==> config.mk <==
export PLATFORM = ihp-sg13g2
export DESIGN_NAME = mux8_rr_sched
export DESIGN_NICKNAME = d
export VERILOG_FILES = /design/src/rtl/mux8_rr_sched_pkg.sv /design/src/rtl/mux8_rr_sched_pick.sv /design/src/rtl/mux8_rr_sched.sv
export SDC_FILE = /design/constraint.sdc
export NUM_CORES = 1
export LEC_CHECK = 0
export BUFFER_PORTS_ARGS = -buffer_cell sg13g2_buf_2
export CORE_MARGIN = 17
export CORE_UTILIZATION = 54
export CTS_BUF_LIST = sg13g2_buf_16
export CTS_CLUSTER_DIAMETER = 100
export CTS_CLUSTER_SIZE = 4
export DETAILED_ROUTE_END_ITERATION = 10
export PLACE_DENSITY_LB_ADDON = 0.05
export SLEW_MARGIN = 5
export SYNTH_ARGS = -nofsm -noshare
export SYNTH_HDL_FRONTEND = slang
export SYNTH_SLANG_ARGS = --single-unit
==> constraint.sdc <==
create_clock -name clk -period 1.9 [get_ports clk]
set_input_delay 0.38 -clock clk [delete_from_list [all_inputs] [get_ports clk]]
set_output_delay 0.38 -clock clk [all_outputs]
set_load 0.01 [all_outputs]
==> src/rtl/mux8_rr_sched_pkg.sv <==
// Shared constants and state type for the 8-way round-robin mux scheduler.
package mux8_rr_sched_pkg;
  localparam int unsigned NREQ  = 8;
  localparam int unsigned SEL_W = 3;

  typedef enum logic {
    ST_IDLE  = 1'b0,
    ST_GRANT = 1'b1
  } state_t;
endpackage

==> src/rtl/mux8_rr_sched_pick.sv <==
// Rotating-priority scan: first requester after 'last', wrapping 7->0, ending at 'last' itself.
module rr_pick8
  import mux8_rr_sched_pkg::*;
(
  input  logic [NREQ-1:0]  req,
  input  logic [SEL_W-1:0] last,
  output logic             any,
  output logic [SEL_W-1:0] win
);
  logic [SEL_W-1:0] idx;

  always_comb begin
    any = 1'b0;
    win = '0;
    idx = '0;
    // Offset NREQ truncates to 0, so the final probe is 'last' itself.
    for (int unsigned i = 1; i <= NREQ; i++) begin
      idx = last + SEL_W'(i);
      if (!any && req[idx]) begin
        any = 1'b1;
        win = idx;
      end
    end
  end
endmodule

==> src/rtl/mux8_rr_sched.sv <==
// Round-robin scheduler sharing one 8:1 single-bit mux; grants capped at MAX_HOLD cycles.
module mux8_rr_sched
  import mux8_rr_sched_pkg::*;
#(
  parameter int unsigned MAX_HOLD = 4,
  parameter int unsigned CNT_W    = 8
) (
  input  logic       clk,
  input  logic       rst,
  input  logic [7:0] req,
  input  logic [7:0] din,
  output logic [7:0] gnt,
  output logic [2:0] sel,
  output logic       busy,
  output logic       out
);
  state_t             state, state_n;
  logic [SEL_W-1:0]   sel_n, last, last_n, pick_last, win;
  logic [NREQ-1:0]    gnt_n;
  logic [CNT_W-1:0]   cnt, cnt_n;
  logic               any, rel;

  // On release the scan must start after the outgoing grantee, before 'last' is updated.
  assign pick_last = (state == ST_GRANT) ? sel : last;
  assign rel       = (state == ST_GRANT) &&
                     (!req[sel] || (cnt == CNT_W'(MAX_HOLD - 1)));

  rr_pick8 u_pick (
    .req  (req),
    .last (pick_last),
    .any  (any),
    .win  (win)
  );

  always_comb begin
    state_n = state;
    sel_n   = sel;
    gnt_n   = gnt;
    cnt_n   = cnt;
    last_n  = last;
    case (state)
      ST_IDLE: begin
        if (any) begin
          state_n = ST_GRANT;
          sel_n   = win;
          gnt_n   = NREQ'(1) << win;
          cnt_n   = '0;
        end
      end
      ST_GRANT: begin
        if (rel) begin
          last_n = sel;
          if (any) begin
            sel_n = win;
            gnt_n = NREQ'(1) << win;
            cnt_n = '0;
          end else begin
            state_n = ST_IDLE;
            gnt_n   = '0;
          end
        end else begin
          cnt_n = cnt + CNT_W'(1);
        end
      end
      default: begin
        state_n = ST_IDLE;
        gnt_n   = '0;
      end
    endcase
  end

  always_ff @(posedge clk) begin
    if (rst) begin
      state <= ST_IDLE;
      sel   <= '0;
      gnt   <= '0;
      cnt   <= '0;
      last  <= SEL_W'(NREQ - 1);
    end else begin
      state <= state_n;
      sel   <= sel_n;
      gnt   <= gnt_n;
      cnt   <= cnt_n;
      last  <= last_n;
    end
  end

  assign busy = (state == ST_GRANT);
  assign out  = busy ? din[sel] : 1'b0;
endmodule

==> results of run 1 <==
==> what timing repair did <==
item / 4_1_cts / 5_1_grt
pin swaps: 9 / 17
cloned: 0 / 0
setup buffers: 13 / 15
resized for setup: 13 / 7
hold endpoints to repair: 0 / 0
setup endpoints to repair: 17 / 20
==> layer usage <==
| metal | wire length (µm) | GRT usage, % | vias up |
|---|---|---|---|
| Metal1 | - | - | 1296 |
| Metal2 | 4900 | 22.6 | 1109 |
| Metal3 | 3830 | 13.4 | 88 |
| Metal4 | 532 | 0.0965 | 0 |
| Metal5 | 0 | 0 | - |
==> area by class of cell <==
class | instances | area share (%)
Clock buffer | 5 | 4.16
Tie cell | 23 | 3.06
Sequential cell | 23 | 20.7
Clock inverter | 1 | 0.0997
Timing Repair Buffer | 138 | 21.3
Inverter | 11 | 1.10
Multi-Input combinational cell | 225 | 49.6
==> state kept, by name, indices dropped and copies added, names as in the netlist <==
name	cells
sel	3
cnt	8
gnt	8
last	3
busy	1
==> where the power goes <==
part	switching [mW]	internal, mW
combinational	1.07	1.08
clock	0.139	0.384
sequential	0.0427	0.811
==> kinds of logic (layout without fill, tap and decap cells) <==
kind of cell,after synthesis,count (layout),share of synthesized area [%]
buf+inv,28,155,8.45
flops,23,23,27.2
xor+xnor,7,7,2.45
compound gates,57,57,14.4
mux,36,36,19.6
other cells,1,23,0.175
simple gates,125,125,27.6
==> stage by stage <==
stage          area, µm²  hold slack (ns)
4_1_cts             5310            0.281
5_1_grt             5460            0.306
2_1_floorplan       4300            0.287
3_5_place_dp        4930            0.275
3_3_place_gp        4930            0.271
6_report            5460            0.279
==> cells in the final DEF (no fill, tap or decap), types with 2 or more instances in the layout <==
cell type / netlist / routed
nor2b_1: 8 / 6
inv_1: 11 / 12
tiehi: 1 / 23
or4_1: 2 / 2
nor2b_2: 0 / 2
a21oi_1: 15 / 14
or2_1: 4 / 4
mux4_1: 8 / 8
nand4_1: 2 / 2
xnor2_1: 5 / 5
a21o_1: 3 / 3
a221oi_1: 6 / 6
buf_4: 5 / 5
nor3_1: 3 / 2
a21oi_2: 2 / 3
dfrbpq_1: 23 / 22
nand2b_1: 9 / 9
and4_1: 3 / 3
nor3_2: 2 / 3
nor2_1: 19 / 17
buf_16: 2 / 5
xor2_1: 2 / 2
mux2_1: 28 / 24
buf_1: 4 / 88
a22oi_1: 12 / 12
nand3_1: 19 / 19
mux2_2: 0 / 4
nand2_1: 27 / 26
and3_1: 2 / 2
nor4_2: 1 / 2
o21ai_1: 18 / 18
and2_1: 15 / 15
nand3b_1: 7 / 7
buf_8: 3 / 3
buf_2: 3 / 42
nor2_2: 0 / 2
==> tightest hold or removal path: stages, from the launching register on <==
cell and delay, ns:
dfrbpq_1 0.17, nand2_1 0.04, o21ai_1 0.04
==> worst min path at each step <==
stage	start	end	slack [ns]
6_report	gnt[3]	gnt[3]	0.28
5_1_grt	gnt[4]	gnt[4]	0.31
4_1_cts	gnt[3]	gnt[3]	0.28
3_5_place_dp	gnt[3]	gnt[3]	0.28
3_3_place_gp	gnt[4]	gnt[4]	0.27
2_1_floorplan	cnt[7]	cnt[7]	0.29
==> summary.md, run 1 <==
| Metric | Value |
|---|---|
| CTS clock-pin slew for the worst setup and hold paths | 0.02 ns |
| Die span in x | 122 µm |
| R2r startpoint | busy |
| DIE HEIGHT | 122 µm |
| Top cell type's share of synthesized area | 27.2% |
| Worst r2r dst | sel[0] |
| Final min period | 2.05 ns |
| Synthesized area | 4140 µm² |
| Cell taking the most area after synthesis | dfrbpq_1 |
| Total number of vias | 2493 |
| Syn. warnings | 1 |
| CP required | 1.91 ns |
| Fill cell count | 376 |
| CP delay by family, top | buffers and inverters |
| Share of layout cells above drive strength 1 | 17.4% |
| WS Path Type | flop to flop |
| Hold Path Class | flop to flop |
| CTS tree | done |
| Final worst slack | -0.152 ns |
| Fmax | 487 MHz |
| Initial DRC Count | 185 |
| Worst vdd ir | 6.83 mV |
| Crit end category | flop |
| Tapcells | 0 |
| Global Route Usage Sum | 8.75% |
| WL/cell | 21.7 µm |
| Inst Count DP | 392 |
| Register area | 1130 µm² |
| First-pass GRT wire length | 14900 µm |
| Pleak | 139 nW |
| RSZ-0062 raised after global routing | true |
| Critical path's most frequent cell | buf_1 |
| Final Hold Vio Count | 0 |
| Initial Utilization | 57.3% |
| Worst Max-Slew Pin Slew | 0.219 ns |
| Post-synthesis sequential area ratio | 27.2% |
| Cell Rows | 22 |
| Hpwl dp | 7300 µm |
| Final Util | 75.5% |
| Setup crit end | sel[0] |
| Vias in the first global route | 2388 |
| Startpoint Class | flop |
| Worst path buffer plus inverter count | 7 |
| CTS buffer count | 5 |
| Non-filler cells, final | 426 |
| Final global-route overflow total | 0 |
| Ranking of synthesized cells by area | dfrbpq_1 (27%), mux2_1 (12%), mux4_1 (7.4%) |
| Total power | 3.52 mW |
| CP max-delay cell | mux2_2 |
| Cell variety after synth | 35 |
| Crit. path cell count | 16 |
| Status | finished with violations |
| CTS Buffer Depth | 2 |
| Largest net degree at the start of global routing | 9 |
| Max_cap viols | 0 |
| R2R Setup Slk | -0.15 ns |
| Gpl congestion | 0.534 |
| H-tree depth | 2 |
| Final setup fails | 19 |
| Count leader, synth | mux2_1 |
| Drt pass-1 iters | 4 |
| Worst-path fanout max | 5 |
| Routed Antenna Nets | 0 |
| PwrDens | 645 nW/µm² |
| Number of antenna repair diodes | 0 |
| Die area | 14800 µm² |
| Crit-path max cell delay | 0.21 ns |
| Hold path depth | 2 |
| Slew Limit Fails | 0 |
| CTS root buf | buf_16 |
| TNS Setup | -1.26 ns |
| Data arrival, critical path | 2.06 ns |
| Post-synthesis register bit count | 23 |
| Area grow syn2layout | 31.8% |
| Vias per cell | 5.85 |
| Reg2Reg Depth | 16 |
| DRC | 0 |
| Worst-skew pair later-pin latency | 0.13 ns |
| Synth Flop Type | dfrbpq_1 |
| Failing checks | setup timing |
| Footprint of the multi-input gates | 2710 µm² |
| Final Routed Wirelength | 9260 µm |
| Avg Cell Area, Syn | 15.0 µm² |
| Layout Nets | 445 |
| Clock sink total | 23 |
| Dpl ws | -0.137 ns |
| Setup Skew | 0.00186 ns |
| Slew HR | 91.3% |
| Mapped Cells | 277 |
| Commonest cells post-synth | mux2_1 (28), nand2_1 (27), dfrbpq_1 (23) |
| Fin crit share | 108% |
| IO buf count | 30 |
| CP startpoint | busy |
| Hold buffer count at CTS | 0 |
| IO Count | 31 |
| Core region area | 7220 µm² |
| Initial antenna violation count | 0 |
| Max-fanout violation count | 0 |
| Worst-path cell chain | buf_1 > mux2_2 > buf_1 > and4_1 > a221oi_1 > buf_2 > nand3_1 > buf_1 > nor3_2 > a221oi_1 > a22oi_1 > buf_1 > buf_1 > buf_1 > nand2_1 > a21oi_1 |
Power figures use the tool's default switching activity.
==> run 2, diff against run 1 <==
--- a/config.mk
+++ b/config.mk
@@ -5,7 +5,7 @@
 export SDC_FILE = /design/constraint.sdc
 export NUM_CORES = 1
 export LEC_CHECK = 0
-export BUFFER_PORTS_ARGS = -buffer_cell sg13g2_buf_2
+export BUFFER_PORTS_ARGS = -buffer_cell sg13g2_buf_1
 export CORE_MARGIN = 17
 export CORE_UTILIZATION = 54
 export CTS_BUF_LIST = sg13g2_buf_16
==> run 2 against run 1 <==
Effect of this change:
- the run still ends with setup timing unresolved
- first-iteration DRC count down 17%
- clock skew down 0.0010 ns
- hold slack worse by 0.0040 ns
- clock power up 0.8%
- setup slack better by 0.13 ns
- die area unchanged
- utilization down 0.20 points
- maximum frequency up 6.9%
- count of clock-buffer cells in the layout unchanged
- cell area down 0.27%
==> summary.md, run 2 (same netlist as run 1, synthesis figures left out) <==
| Metric | Value |
|---|---|
| Status | finished with violations |
| Failing checks | setup timing |
| DIE HEIGHT | 122 µm (unchanged) |
| Final Routed Wirelength | 8960 µm (-3.3%) |
| Worst-path fanout max | 7 (+2) |
| Most frequent cells in the layout | buf_1 (95), nand2_1 (24), tiehi (23) |
| Vias in the first global route | 2404 (+0.67%) |
| PwrDens | 652 nW/µm² (+1.1%) |
| Metal4 wire len | 381 µm (-28%) |
| Number of antenna repair diodes | 0 (unchanged) |
| Fin crit share | 101% (-7.0 points) |
| Tapcells | 0 (unchanged) |
| Total number of vias | 2402 (-3.7%) |
| DRT Metal2 WL | 4620 µm (-5.6%) |
| Routed wl Metal3 | 3950 µm (+3.2%) |
| Register area | 1130 µm² (unchanged) |
| Pleak | 150 nW (+7.6%) |
| IO Count | 31 (unchanged) |
| Max-fanout violation count | 0 (unchanged) |
| Max_cap viols | 0 (unchanged) |
| CP max-delay cell | mux2_2 |
| Slew HR | 90.8% (-0.42 points) |
| H-tree depth | 2 (unchanged) |
| Setup Skew | 0.000816 ns (-0.00105 ns) |
| Startpoint Class | flop |
| Hold_sp | gnt[6] |
| R2R Setup Slk | -0.02 ns (+0.13 ns) |
| Die span in x | 122 µm (unchanged) |
| Logic pwr share | 61.2% (+0.3 points) |
| Largest regs | cnt: 8 flops, gnt: 8 flops |
| Fill cell count | 333 (-11%) |
| Initial DRC Count | 153 (-17%) |
| Final Hold Vio Count | 0 (unchanged) |
| Hpwl dp | 7050 µm (-3.4%) |
| Worst-path cell chain | mux2_2 > buf_8 > mux2_2 > buf_8 > mux4_1 > buf_1 > nor4_2 > a21o_1 > buf_8 > nand3b_1 > a21oi_1 |
| Drt pass-1 iters | 4 (unchanged) |
| Inst Count DP | 391 (-0.26%) |
| Final worst slack | -0.0195 ns (+0.133 ns) |
| WL/cell | 21.8 µm (+0.26%) |
| Worst-skew pair later-pin latency | 0.13 ns (about the same) |
| Largest net degree at the start of global routing | 9 (unchanged) |
| Worst vdd ir | 3.81 mV (-44%) |
| P_sw | 1.26 mW (+1.0%) |
| Global Route Usage Sum | 8.35% (-0.40 points) |
| Internal | 2.29 mW (+0.72%) |
| Switching part of the total | 35.5% (+0.071 points) |
| Vias per cell | 5.84 (-0.13%) |
| CTS buffer count | 5 (unchanged) |
| Worst path buffer plus inverter count | 4 (-3) |
| WS Path Type | flop to flop |
| DRC | 0 (unchanged) |
| Worst Max-Slew Pin Slew | 0.230 ns (+0.0106 ns) |
| Fmax | 521 MHz (+6.9%) |
| Non-filler cells, final | 411 (-3.5%) |
| Final global-route overflow total | 0 (unchanged) |
| CTS Buffer Depth | 2 (unchanged) |
| Cell Rows | 22 (unchanged) |
| TNS Setup | -0.0389 ns (+1.22 ns) |
| Initial Utilization | 57.3% (unchanged) |
| IO buf count | 30 (unchanged) |
| Layout Nets | 430 (-3.4%) |
| Slew Limit Fails | 0 (unchanged) |
| Crit-path max cell delay | 0.22 ns (about the same) |
| Critical path's most frequent cell | buf_8 |
| Routed Antenna Nets | 0 (unchanged) |
| Crit end category | flop |
| CP delay by family, top | multiplexers |
| Total power | 3.55 mW (+0.83%) |
| Share of layout cells above drive strength 1 | 16.1% (-1.3 points) |
| Clock sink total | 23 (unchanged) |
| Sequential power share | 23.9% (-0.3 points) |
| Final setup fails | 7 (-12) |
| First-pass GRT wire length | 14300 µm (-3.9%) |
| Clk pwr share | 14.9% (about the same) |
| Die area | 14800 µm² (unchanged) |
| Area grow syn2layout | 31.4% |
| Core region area | 7220 µm² (unchanged) |
| Hold path depth | 2 (unchanged) |
| Initial antenna violation count | 0 (unchanged) |
| CTS root buf | buf_16 |
| CTS clock-pin slew for the worst setup and hold paths | 0.02 ns (about the same) |
| Gpl congestion | 0.550 (+2.8%) |
| Dpl ws | -0.0909 ns (+0.0464 ns) |
| Commonest non-fill, non-tap cell in the layout | buf_1 |
| Data arrival, critical path | 1.92 ns (-0.14 ns) |
| Worst hold path endpoint | gnt[6] |
| Reg2Reg Depth | 11 (-5) |
| R2r startpoint | busy |
| Final min period | 1.92 ns (-0.133 ns) |
| Hold Path Class | flop to flop |
| Worst r2r dst | cnt[4] |
| CP required | 1.90 ns (about the same) |
| Footprint of the multi-input gates | 2750 µm² (+1.6%) |
| RSZ-0062 raised after global routing | true |
| CTS tree | done |
==> run 2: changes by cell type in the layout (fill, tap and decap cells not counted), sizes merged <==
cell  delta
buf     -15
==> run 2: tightest hold or removal path, cell delays in order, from the launching register on <==
cell	delay, ns
dfrbpq_1	0.17
nand2_1	0.03
o21ai_1	0.04
==> run 2: worst max-delay path by stage <==
stage / start / to / slack (ns) / cells past startpoint
3_3_place_gp: busy / gnt[7] / -0.06 / 10
2_1_floorplan: sel[0] / gnt[0] / 0.03 / 12
6_report: busy / cnt[4] / -0.02 / 11
4_1_cts: busy / gnt[7] / 0.0006 / 14
5_1_grt: busy / gnt[2] / -0.14 / 13
3_5_place_dp: busy / gnt[4] / -0.09 / 11
==> run 2: power by group through the flow <==
stage                     Clock (mW)  Combinational [mW]  Sequential, mW
after global placement             0                1.85           0.852
after detailed placement           0                1.87           0.853
after floorplan                    0                1.35           0.874
after global routing           0.555                2.35           0.859
final                          0.528                2.17           0.848
after CTS                      0.537                1.91           0.849
==> run 2: area by class of cell <==
type | count | share of cell area, %
clock buffers | 5 | 4.17
tie cells | 23 | 3.07
inverters | 11 | 1.10
multi-input cells | 225 | 50.5
flip-flops and latches | 23 | 20.7
clock inverters | 1 | 0.100
repair buffers | 123 | 20.3
==> run 2: metal layers <==
layer	part of all wire (%)	global-route usage, %	up-vias
Metal3	44	13.6	59
Metal2	52	20.2	1073
Metal5	0	0	-
Metal1	-	-	1270
Metal4	4.3	0.386	0
==> run 2: repair_timing <==
action | CTS | global route
hold buffers | 0 | 0
gates resized for setup | 12 | 41
setup buffers | 1 | 13
pin swaps | 6 | 14
endpoints found under the setup margin | 16 | 19
gates cloned | 0 | 0
==> run 2: stage by stage <==
step                      area (µm²)  hold slack (ns)  util [%]
final                           5440            0.275      75.3
after CTS                       5160            0.281      71.4
after detailed placement        4890            0.275      67.7
after global placement          4890            0.271      67.7
after global routing            5440            0.298      75.3
after floorplan                 4300            0.287         -
